--- src/rtl/ddr2_local_arbiter.sv ---
// Two-port round-robin arbiter in front of a DDR2 controller local interface.
// Latency: request to local_* is combinational; read returns are routed in the same cycle.
// Backpressure: local_ready=0 locks the current selection until accepted; reads stall at TAG_DEPTH outstanding.
// Optional build macro DDR2_ARB_FIXED_PRI_EN: port 0 always wins when eligible and unlocked.
module ddr2_local_arbiter #(
  parameter int DATA_W    = 160,
  parameter int ADDR_W    = 23,
  parameter int TAG_DEPTH = 8
) (
  input  logic                clk,
  input  logic                reset_n,
  input  logic                p0_read_req,
  input  logic                p0_write_req,
  input  logic [ADDR_W-1:0]   p0_addr,
  input  logic [DATA_W-1:0]   p0_wdata,
  input  logic [DATA_W/8-1:0] p0_be,
  output logic                p0_ready,
  output logic                p0_rdata_valid,
  output logic [DATA_W-1:0]   p0_rdata,
  input  logic                p1_read_req,
  input  logic                p1_write_req,
  input  logic [ADDR_W-1:0]   p1_addr,
  input  logic [DATA_W-1:0]   p1_wdata,
  input  logic [DATA_W/8-1:0] p1_be,
  output logic                p1_ready,
  output logic                p1_rdata_valid,
  output logic [DATA_W-1:0]   p1_rdata,
  input  logic                local_ready,
  input  logic                local_init_done,
  input  logic                local_rdata_valid,
  input  logic [DATA_W-1:0]   local_rdata,
  output logic                local_read_req,
  output logic                local_write_req,
  output logic                local_burstbegin,
  output logic                local_size,
  output logic                local_cs_addr,
  output logic [12:0]         local_row_addr,
  output logic [1:0]          local_bank_addr,
  output logic [7:0]          local_col_addr,
  output logic [DATA_W-1:0]   local_wdata,
  output logic [DATA_W/8-1:0] local_be,
  output logic                rd_tag_err
);

  localparam int PTR_W = (TAG_DEPTH > 1) ? $clog2(TAG_DEPTH) : 1;
  localparam int CNT_W = $clog2(TAG_DEPTH + 1);
  localparam logic [PTR_W-1:0] PTR_LAST = PTR_W'(TAG_DEPTH - 1);
  localparam logic [CNT_W-1:0] CNT_FULL = CNT_W'(TAG_DEPTH);

  typedef enum logic {ST_OPEN, ST_LOCKED} state_t;

  state_t                state, state_nxt;
  logic                  lock_port, lock_port_nxt;
  logic                  last_grant, last_grant_nxt;
  logic [TAG_DEPTH-1:0]  tag_mem;
  logic [PTR_W-1:0]      wr_ptr, rd_ptr;
  logic [CNT_W-1:0]      count;

  logic                  grant_en, rd_room, elig0, elig1;
  logic                  sel_vld, sel_port, sel_rd, sel_wr, accept, push, pop;
  logic [ADDR_W-1:0]     sel_addr;

  // Grants are blocked until the controller has finished init (and during reset).
  assign grant_en = local_init_done & reset_n;
  // Room is judged on the registered count: a same-cycle pop does not free a slot.
  assign rd_room  = (count != CNT_FULL);
  assign elig0    = p0_write_req | (p0_read_req & rd_room);
  assign elig1    = p1_write_req | (p1_read_req & rd_room);

  // Port selection: a locked selection is held, otherwise arbitrate.
  always_comb begin
    sel_vld  = 1'b0;
    sel_port = 1'b0;
    if (grant_en) begin
      if (state == ST_LOCKED) begin
        sel_port = lock_port;
        sel_vld  = lock_port ? elig1 : elig0;
      end else if (elig0 && elig1) begin
        sel_vld  = 1'b1;
`ifdef DDR2_ARB_FIXED_PRI_EN
        sel_port = 1'b0;
`else
        sel_port = ~last_grant;
`endif
      end else if (elig0) begin
        sel_vld  = 1'b1;
        sel_port = 1'b0;
      end else if (elig1) begin
        sel_vld  = 1'b1;
        sel_port = 1'b1;
      end
    end
  end

  // Steer the selected port onto the controller interface; read+write counts as write.
  assign sel_rd           = sel_port ? p1_read_req  : p0_read_req;
  assign sel_wr           = sel_port ? p1_write_req : p0_write_req;
  assign sel_addr         = sel_port ? p1_addr      : p0_addr;
  assign local_wdata      = sel_port ? p1_wdata     : p0_wdata;
  assign local_be         = sel_port ? p1_be        : p0_be;
  assign local_write_req  = sel_vld & sel_wr;
  assign local_read_req   = sel_vld & sel_rd & ~sel_wr;
  assign local_burstbegin = local_read_req | local_write_req;
  assign local_row_addr   = sel_addr[22:10];
  assign local_bank_addr  = sel_addr[9:8];
  assign local_col_addr   = sel_addr[7:0];
  assign local_cs_addr    = 1'b0;
  assign local_size       = 1'b1;

  assign accept   = sel_vld & local_ready;
  assign p0_ready = accept & ~sel_port;
  assign p1_ready = accept & sel_port;

  // Lock / grant-history next state.
  always_comb begin
    state_nxt      = state;
    lock_port_nxt  = lock_port;
    last_grant_nxt = last_grant;
    if (accept) begin
      state_nxt      = ST_OPEN;
      last_grant_nxt = sel_port;
    end else if (sel_vld) begin
      state_nxt      = ST_LOCKED;
      lock_port_nxt  = sel_port;
    end else begin
      state_nxt      = ST_OPEN;
    end
  end

  // Arbiter state register; last_grant resets to 1 so port 0 wins first.
  always_ff @(posedge clk or negedge reset_n) begin
    if (!reset_n) begin
      state      <= ST_OPEN;
      lock_port  <= 1'b0;
      last_grant <= 1'b1;
    end else begin
      state      <= state_nxt;
      lock_port  <= lock_port_nxt;
      last_grant <= last_grant_nxt;
    end
  end

  // Tag FIFO: one bit per outstanding read records the requesting port.
  assign push = accept & local_read_req;
  assign pop  = local_rdata_valid & (count != '0);

  assign p0_rdata_valid = pop & ~tag_mem[rd_ptr];
  assign p1_rdata_valid = pop &  tag_mem[rd_ptr];
  assign p0_rdata       = local_rdata;
  assign p1_rdata       = local_rdata;

  // Tag storage needs no reset; validity is tracked by count.
  always_ff @(posedge clk) begin
    if (push) tag_mem[wr_ptr] <= sel_port;
  end

  // FIFO pointers, occupancy and the sticky unexpected-return flag.
  always_ff @(posedge clk or negedge reset_n) begin
    if (!reset_n) begin
      wr_ptr     <= '0;
      rd_ptr     <= '0;
      count      <= '0;
      rd_tag_err <= 1'b0;
    end else begin
      if (push) wr_ptr <= (wr_ptr == PTR_LAST) ? '0 : wr_ptr + 1'b1;
      if (pop)  rd_ptr <= (rd_ptr == PTR_LAST) ? '0 : rd_ptr + 1'b1;
      if (push && !pop)      count <= count + 1'b1;
      else if (pop && !push) count <= count - 1'b1;
      if (local_rdata_valid && count == '0) rd_tag_err <= 1'b1;
    end
  end

endmodule

--- config.mk ---
export PLATFORM = asap7
export DESIGN_NAME = ddr2_local_arbiter
export DESIGN_NICKNAME = d
export VERILOG_FILES = /design/src/rtl/ddr2_local_arbiter.sv
export SDC_FILE = /design/constraint.sdc
export NUM_CORES = 1
export LEC_CHECK = 0
export BUFFER_PORTS_ARGS = -buffer_cell BUFx3_ASAP7_75t_R
export CORE_AREA = 2.5 2.5 35.5 35.7
export CORNER = BC
export DETAILED_ROUTE_END_ITERATION = 12
export DIE_AREA = 0 0 38 38.2
export GPL_ROUTABILITY_DRIVEN = 1
export PLACE_DENSITY = 0.36
export REMOVE_ABC_BUFFERS = 1
export SLEW_MARGIN = 0
export SYNTH_ARGS = -nofsm -noshare
export SYNTH_HDL_FRONTEND = slang
export SYNTH_SLANG_ARGS = --single-unit
--- constraint.sdc ---
# times in ps, capacitances in fF
create_clock -name clk -period 640 [get_ports clk]
set_input_delay 128 -clock clk [delete_from_list [all_inputs] [get_ports clk]]
set_output_delay 128 -clock clk [all_outputs]
set_load 1 [all_outputs]
==> impl_metrics.yaml, run 1 <==
final_layout:
  area_delta_synth_final_pct: 40.0
  final_cells: 1550
  fillers: 4439
  nets: 1821
  drive_gt1_share_pct: 78.5
  fin_util_pct: 11.8
  antenna_cells: 0
detailed_routing:
  drc: 0
  ant_nets: 0
  vias: 10995
  route.m4.wl_um: 4460
  wl_per_cell_um: 8.51
  dr.pass1.iters: 5
  wl_m3_um: 2530
  wl_m2_um: 2420
  routed_via_density: 7.09
  routed_wl_um: 13200
  drt-initial-drc-count: 243
pwr:
  p_total_w: 0.000541
  powerDensity_nw_per_um2: 4240
  p_leak_nw: 85.3
  max-vdd-ir-drop_v: 0.00150
clocking:
  cts.clk_slew.worst_paths_ps: 14
  clockBufferDepth: 2
  clock_sinks: 22
  numCtsBuffers: 3
  cts_root_buf: "BUFx8"
  clk_latency_ps: 35
  cts_resized: 0
  cts_tree: "done"
  post-cts-setup-buffer-count: 0
  hold_buffers: 0
  cts_htree_levels: 1
die:
  start_util_pct: 8.41
  io_pins: 1108
  fp.dieH_um: 38.2
  coreArea_um2: 1090
  die-area_um2: 1450
  rows: 122
  die_w_um: 38
timing:
  whs_ps: 40.8
  slew_headroom_pct: 61.8
  tightest_slew_ps: 122
  max_freq_mhz: 1880
  setup_violations: 0
  period_share_pct: 83.2
  hold_violations: 0
  fin_skew_ps: 2.20
  fin_crit_ps: 532
  worst_slack_ps: 108
  drv_slew: 0
  rsz0062_at_grt: "no"
global_routing:
  grt_max_degree: 48
  overflow: 0
  use_m4_pct: 19.4
  grt.total_usage_pct: 10.3
  m2_usage_pct: 10.4
  grt_pass1_vias: 9931
  grt_pass1_wl_um: 15300
  grt.busiest_layer: "M4"
  grt_use_m3_pct: 8.50
setup_path:
  path_buf_inv: 5
  critPathSlowestCell: "OA211x2"
  max_stage_delay_ps: 58
  cp_max_fo: 39
  crit_type: "primary input to output pin"
  r2r_slack_ps: 295
  cp.arrival_ps: 404
  r2r_start: "count[1]"
  crit_family: "compound AO/OA/AOI/OAI gates"
  startpoint: "p0_write_req"
  required_ps: 512
  crit_path_cell_trace: "BUFx3 > INVx1 > OAI22x1 > NOR3x2 > OA211x2 > BUFx3 > BUFx6f > AND2x2 > AO21x2 > BUFx3"
  crit_top_cell: "BUFx3"
  worst_setup_path_start_kind: "primary input"
  endpoint_kind: "output pin"
yosys:
  async_flop_share_pct: 63.6
  synth_area_leader_cell: "BUFx2"
  yosysMostFrequentCell: "BUFx2"
  synth_flop_cell: "DFFASRHQNx1"
  yosys_register_bits: 22
  synth_commonest_cells: "BUFx2, AND2x2, AO21x1, AO21x2, INVx1"
  yosysSeqAreaShare_pct: 8.37
  synth_cells: 964
  synth_top_area_share_pct: 28.4
  synth_area_leaders: "BUFx2, AND2x2, AO21x1, AO21x2, DFFASRHQNx1"
  netlist_area_um2: 91.2
  synth-warning-count: 1
  synth.avg_cell_area_um2: 0.0946
  synth.distinct_cells: 40
status:
  outcome: "finished clean"
placement:
  port-buffer-count: 625
  dp_hpwl_um: 12100
  dp_slack_ps: 119
  dp_cells: 1546
  gp_congestion: 0.641
job:
  cap_violations: 0
worst_hold_path:
  hp-start: "rd_tag_err"
  holdCritPathClass: "register to register"
[where the power goes]
| group | switching, W | leakage (nW) | internal [W] |
|---|---|---|---|
| Combinational | 0.000154 | 81.8 | 0.000235 |
| Sequential | 0.0000330 | 2.95 | 0.0000748 |
| Clock | 0.0000190 | 0.544 | 0.0000251 |
| Total | 0.000206 | 85.3 | 0.000335 |
[metal layers]
metal	share of wire, %	vias up
M1	-	3380
M2	18	4960
M3	19	1528
M4	34	871
M5	17	242
M6	12	14
M7	0.015	-
[path summary, 6_finish.rpt]
| kind | depth (start not counted) | end |
|---|---|---|
| min in group asynchronous | 1 | count[1] |
| worst max-delay path | 10 | local_wdata[54] |
| worst min register to register | 1 | rd_tag_err |
| worst min-delay path | 1 | rd_tag_err |
| max in group asynchronous | 1 | last_grant |
| worst max register to register | 9 | count[1] |
[cell usage in the layout (no fill, tap or decap), types with 5 or more instances in the layout]
cell         count
AND2x2         214
AND3x1           9
AND4x1           8
AO21x1         130
AO21x2          81
AO31x2           6
BUFx3          634
BUFx6f           6
DFFASRHQNx1     14
DFFHQNx1         8
INVx1           27
NAND2x1         12
OA211x2          8
OA31x2           7
OAI21x1          5
OR3x1           14
OR4x1            5
TIEHIx1         15
[worst register-to-register path, stage delays in order (launching register included)]
cell and delay (ps):
DFFASRHQNx1 67, NAND3x2 34, OA21x2 23, OR4x1 12
AND5x1 73, AND3x1 31, FAx1 47, OR2x2 24
AOI22x1 10, NOR3x1 11
[stage by stage]
stage | setup TNS [ps] | instance area, um^2
6_report | 0 | 128
5_1_grt | 0 | 128
4_1_cts | 0 | 128
3_5_place_dp | 0 | 127
3_3_place_gp | 0 | 127
2_1_floorplan | -15076 | 61.8
[area by class of cell]
class                      count  area (um^2)  share of cell area [%]
tie                           16        0.700                   0.548
tap                          306         8.92                    6.99
clock buffer                   4        0.642                   0.502
sequential                    22         7.64                    5.98
timing repair buffer         640         56.3                    44.1
inverter                      27         1.18                   0.925
multi-input combinational    535         52.3                    40.9
[sequential cells by signal, summed over array words and instances (netlist names)]
name        flops
count           4
last_grant      1
lock_port       1
rd_tag_err      1
wr_ptr          3
rd_ptr          3
state           1
tag_mem         8
[kinds of logic (layout without fill, tap and decap cells)]
family	count (synthesis)	count (layout)	synth area share, %
flip-flops	22	22	8.37
buffers and inverters	405	671	34.2
XOR/XNOR	5	5	0.879
AO/OA/AOI/OAI	249	249	28.1
AND/OR/NAND/NOR	280	280	28.1
adder cells (fa/ha/maj)	1	1	0.224
other	2	16	0.0959
(Power assumes the default switching activity.)
==> run 2, diff against run 1 <==
--- a/config.mk
+++ b/config.mk
@@ -6,12 +6,12 @@
 export NUM_CORES = 1
 export LEC_CHECK = 0
 export BUFFER_PORTS_ARGS = -buffer_cell BUFx3_ASAP7_75t_R
-export CORE_AREA = 2.5 2.5 35.5 35.7
+export CORE_AREA = 2.5 2.5 35 35.2
 export CORNER = BC
 export DETAILED_ROUTE_END_ITERATION = 12
-export DIE_AREA = 0 0 38 38.2
+export DIE_AREA = 0 0 37.5 37.7
 export GPL_ROUTABILITY_DRIVEN = 1
-export PLACE_DENSITY = 0.36
+export PLACE_DENSITY = 0.37
 export REMOVE_ABC_BUFFERS = 1
 export SLEW_MARGIN = 0
 export SYNTH_ARGS = -nofsm -noshare
==> constraint.sdc (replaced) <==
# times in ps, capacitances in fF
create_clock -name clk -period 530 [get_ports clk]
set_input_delay 106 -clock clk [delete_from_list [all_inputs] [get_ports clk]]
set_output_delay 106 -clock clk [all_outputs]
set_load 1 [all_outputs]
==> impl_metrics.yaml, run 2 (synthesis results as in run 1) <==
detailed_routing:
  drt-initial-drc-count: 290
  vias: 10715
  ant_nets: 0
  wl_per_cell_um: 8.43
  routed_via_density: 6.93
  dr.pass1.iters: 4
  routed_wl_um: 13000
  drc: 0
clocking:
  cts_root_buf: "BUFx8"
  clockBufferDepth: 2
  clock_sinks: 22
  cts_resized: 0
  hold_buffers: 0
  post-cts-setup-buffer-count: 0
  cts_htree_levels: 1
  cts_tree: "done"
  clk_latency_ps: 36
  numCtsBuffers: 3
  cts.clk_slew.worst_paths_ps: 13
pwr:
  switchingPower_w: 0.000246
  clkPwrFrac_pct: 7.6
  p_total_w: 0.000647
  powerDensity_nw_per_um2: 5070
  switching_share_pct: 38.1
  p_leak_nw: 85.5
  max-vdd-ir-drop_v: 0.00277
  p_seq_share_pct: 20.1
  p_comb_share_pct: 72.3
  p_int_w: 0.000401
timing:
  drv_slew: 0
  tightest_slew_ps: 113
  setup_violations: 0
  slew_headroom_pct: 64.5
  hold_violations: 0
  finalSetupTns_ps: 0
  period_share_pct: 88.5
  max_freq_mhz: 2130
  fin_crit_ps: 469
  rsz0062_at_grt: "no"
  fin_skew_ps: 1.97
global_routing:
  grt.total_usage_pct: 10.5
  grt_pass1_vias: 9806
  grt_pass1_wl_um: 15100
  overflow: 0
  grt_max_degree: 52
status:
  outcome: "finished clean"
placement:
  gp_congestion: 0.681
  dp_hpwl_um: 12000
  port-buffer-count: 625
final_layout:
  final_common_cell: "BUFx3"
  mostFrequentLayoutCells: "BUFx3, AND2x2, AO21x1"
  nets: 1822
  top_regs: "tag_mem: 8 flops, count: 4 flops"
  top_register: "tag_mem"
  largest_reg_flops: 8
  drive_gt1_share_pct: 78.6
  antenna_cells: 0
  area_delta_synth_final_pct: 39.8
die:
  fp.dieH_um: 37.7
  rows: 120
  die-area_um2: 1410
  start_util_pct: 8.68
  io_pins: 1108
  coreArea_um2: 1050
  die_w_um: 37.5
setup_path:
  cp.arrival_ps: 363
  worst_setup_path_start_kind: "register"
  reg2regPathDepth: 9
  cp_max_fo: 36
  endpoint_kind: "output pin"
  crit_type: "register to output pin"
  r2r_slack_ps: 186
  required_ps: 424
worst_hold_path:
  holdCritPathClass: "register to register"
  whs_path_depth: 1
job:
  cap_violations: 0
## run 2: per-layer routing
layer  routed length, um  vias up  global-route usage [%]  part of all wire, %
M5                  2200      245                    9.95                   17
M2                  2530     4805                    10.8                   19
M6                  1390       25                    10.5                   11
M3                  2520     1410                    8.87                   19
M1                     -     3382                       -                    -
M4                  4390      848                    19.8                   34
M7                    11        -                  0.0311                0.084
## run 2: worst max-delay path, cell delays in order, from the launching register on
cell and delay, ps:
DFFASRHQNx1 66, NAND3x2 33, OA211x2 33, NOR3x2 15, OA211x2 48, BUFx3 42
AND2x2 27, AO21x1 20, BUFx3 16
## run 2: power groups by stage
stage / clock network (W) / registers, W / logic, W
final: 0.0000494 / 0.000130 / 0.000468
after global routing: 0.0000530 / 0.000133 / 0.000492
after CTS: 0.0000516 / 0.000130 / 0.000475
after detailed placement: 0 / 0.000132 / 0.000474
after global placement: 0 / 0.000132 / 0.000474
after floorplan: 0 / 0.000127 / 0.000255
## run 2: per-stage QoR
step / worst slack (ps) / instance area (um^2) / utilization, % / std cells / hold slack [ps]
after floorplan: -163 / 61.8 / - / 600 / 35.9
after global placement: 59.4 / 127 / 12.1 / 1542 / 37.4
after detailed placement: 61.4 / 127 / 12.1 / 1542 / 38.4
after CTS: 58.0 / 128 / 12.1 / 1546 / 38.7
after global routing: 40.1 / 128 / 12.1 / 1546 / 39.7
final: 60.9 / 128 / 12.1 / 1546 / 38.7
## run 2: final timing paths
kind / startpoint / endpoint
worst max-delay path: count[2] / local_be[0]
worst min-delay path: rd_tag_err / rd_tag_err
worst max register to register: count[2] / count[1]
worst min register to register: rd_tag_err / rd_tag_err
max in group asynchronous: reset_n / last_grant
min in group asynchronous: reset_n / rd_ptr[2]
## run 2: layout make-up
cell class / instances / area, um^2
Sequential cell: 22 / 7.64
Clock buffer: 3 / 0.525
Tap cell: 301 / 8.78
Multi-Input combinational cell: 535 / 52.3
Inverter: 27 / 1.18
Tie cell: 16 / 0.700
Fill cell: 4301 / 924
Clock inverter: 1 / 0.0729
Timing Repair Buffer: 641 / 56.4
==> run 3, diff against run 2 <==
--- a/config.mk
+++ b/config.mk
@@ -5,13 +5,14 @@
 export SDC_FILE = /design/constraint.sdc
 export NUM_CORES = 1
 export LEC_CHECK = 0
+export ABC_AREA = 1
 export BUFFER_PORTS_ARGS = -buffer_cell BUFx3_ASAP7_75t_R
-export CORE_AREA = 2.5 2.5 35 35.2
+export CORE_AREA = 2.5 2.5 35.7 35.9
 export CORNER = BC
 export DETAILED_ROUTE_END_ITERATION = 12
-export DIE_AREA = 0 0 37.5 37.7
+export DIE_AREA = 0 0 38.2 38.4
 export GPL_ROUTABILITY_DRIVEN = 1
-export PLACE_DENSITY = 0.37
+export PLACE_DENSITY = 0.36
 export REMOVE_ABC_BUFFERS = 1
 export SLEW_MARGIN = 0
 export SYNTH_ARGS = -nofsm -noshare
==> impl_metrics.yaml, run 3 <==
job:
  cap_violations: 0
clocking:
  cts_htree_levels: 1
  hold_buffers: 0
  numCtsBuffers: 3
  cts_root_buf: "BUFx8"
  cts_resized: 0
  cts.clk_slew.worst_paths_ps: 14
  clock_sinks: 22
  clockBufferDepth: 2
  post-cts-setup-buffer-count: 0
  clk_latency_ps: 36
  cts_tree: "done"
final_layout:
  largest_reg_flops: 8
  mostFrequentLayoutCells: "BUFx3, AO21x1, AND3x1"
  area_delta_synth_final_pct: 44.5
  nets: 1826
  antenna_cells: 0
  top_register: "tag_mem"
  fillers: 4445
  final_common_cell: "BUFx3"
  final_cells: 1555
  top_regs: "tag_mem: 8 flops, count: 4 flops"
  drive_gt1_share_pct: 54.1
  fin_util_pct: 11.5
yosys:
  synth_area_leader_cell: "BUFx2"
  netlist_area_um2: 86.8
  async_flop_share_pct: 63.6
  yosys_register_bits: 22
  yosysSeqAreaShare_pct: 8.80
  synth_cells: 978
  synth_commonest_cells: "BUFx2, AO21x1, AND3x1, INVx1, NAND2x1"
  synth_top_area_share_pct: 32.9
  synth.distinct_cells: 27
  synth_area_leaders: "BUFx2, AO21x1, AND3x1, DFFASRHQNx1, DFFHQNx1"
  synth_flop_cell: "DFFASRHQNx1"
  yosysMostFrequentCell: "BUFx2"
  synth-warning-count: 1
  synth.avg_cell_area_um2: 0.0888
detailed_routing:
  routed_via_density: 7.38
  wl_m3_um: 2640
  wl_m2_um: 2850
  drc: 0
  route.m4.wl_um: 4350
  vias: 11471
  wl_per_cell_um: 9.47
  drt-initial-drc-count: 208
  dr.pass1.iters: 4
  routed_wl_um: 14700
  ant_nets: 0
die:
  start_util_pct: 7.95
  io_pins: 1108
  rows: 122
  coreArea_um2: 1090
  die-area_um2: 1470
  die_w_um: 38.2
  fp.dieH_um: 38.4
setup_path:
  r2r_start: "count[0]"
  crit_path_cell_trace: "BUFx3 > NAND2x1 > AO21x1 > AOI21x1 > BUFx3 > BUFx3 > AND3x1 > AO21x1 > BUFx3"
  r2r_end: "count[2]"
  reg2regPathDepth: 15
  crit_top_cell: "BUFx3"
  max_stage_delay_ps: 33
  endpoint_kind: "output pin"
  crit_type: "primary input to output pin"
  cp.arrival_ps: 340
  worst_setup_path_start_kind: "primary input"
  cp_max_fo: 38
  critPathSlowestCell: "BUFx3"
  r2r_slack_ps: 170
  required_ps: 424
global_routing:
  grt_max_degree: 70
  grt_pass1_wl_um: 16900
  overflow: 0
  grt_pass1_vias: 9862
  grt.total_usage_pct: 11.4
worst_hold_path:
  hp-start: "tag_mem[4]"
  min_to: "tag_mem[4]"
  holdCritPathClass: "register to register"
  whs_path_depth: 1
pwr:
  p_leak_nw: 80.0
  max-vdd-ir-drop_v: 0.00175
  p_total_w: 0.000700
  powerDensity_nw_per_um2: 5580
timing:
  hold_violations: 0
  rsz0062_at_grt: "no"
  tightest_slew_ps: 123
  fin_crit_ps: 446
  slew_headroom_pct: 61.7
  finalSetupTns_ps: 0
  drv_slew: 0
  max_freq_mhz: 2240
  setup_violations: 0
  period_share_pct: 84.2
  fin_skew_ps: 1.95
placement:
  port-buffer-count: 625
  gp_congestion: 0.674
  dp_cells: 1551
  dp_hpwl_um: 13400
status:
  outcome: "finished clean"
==> run 3: cell families after synthesis <==
family | count (synthesis) | share of synthesized area, %
compound gates | 243 | 25.4
xor+xnor | 8 | 1.49
simple gates | 279 | 29.4
other cells | 2 | 0.101
fa+ha+maj | 1 | 0.235
buf+inv | 423 | 34.5
flops | 22 | 8.80
==> run 3: power by group <==
part            total, W  switching [W]  internal [W]
Clock          0.0000503      0.0000235     0.0000268
Sequential      0.000130      0.0000342     0.0000957
Combinational   0.000520       0.000233      0.000287
==> run 3: final cells by class <==
| type | count | area [um^2] | share of cell area [%] |
|---|---|---|---|
| Inverter | 31 | 1.41 | 1.13 |
| Tap cell | 306 | 8.92 | 7.11 |
| Sequential cell | 22 | 7.64 | 6.09 |
| Clock inverter | 1 | 0.0729 | 0.0581 |
| Multi-Input combinational cell | 531 | 49.2 | 39.2 |
| Clock buffer | 3 | 0.525 | 0.418 |
| Timing Repair Buffer | 645 | 56.9 | 45.4 |
| Tie cell | 16 | 0.700 | 0.558 |
==> run 3: worst max-delay path, delay by kind of cell <==
| kind | cells | cell delay, ps |
|---|---|---|
| buf+inv | 4 | 92 |
| simple gates | 2 | 46 |
| compound gates | 3 | 59 |
==> run 3: worst max-delay path by stage <==
stage,startpoint,to,slack [ps],cells past startpoint
after floorplan,local_init_done,count[2],-944,13
after global placement,reset_n,local_wdata[111],88,9
after detailed placement,reset_n,local_wdata[38],84,9
after CTS,reset_n,local_wdata[38],84,9
after global routing,reset_n,local_wdata[111],70,9
final,reset_n,local_wdata[18],84,9
==> run 3: through the flow <==
stage	hold slack, ps	setup slack, ps	cell area, um^2
after floorplan	34.0	-944	58.9
after detailed placement	37.1	84.1	125
after global routing	38.4	69.8	125
final	38.0	83.6	125
after global placement	37.6	87.5	125
after CTS	37.8	84.2	125
==> run 3: layer usage <==
layer	share of wire, %	GRT usage (%)
M2	19	11.9
M3	18	8.86
M4	30	18.7
M5	24	16.3
M6	8.2	8.84
M7	0.52	0.547
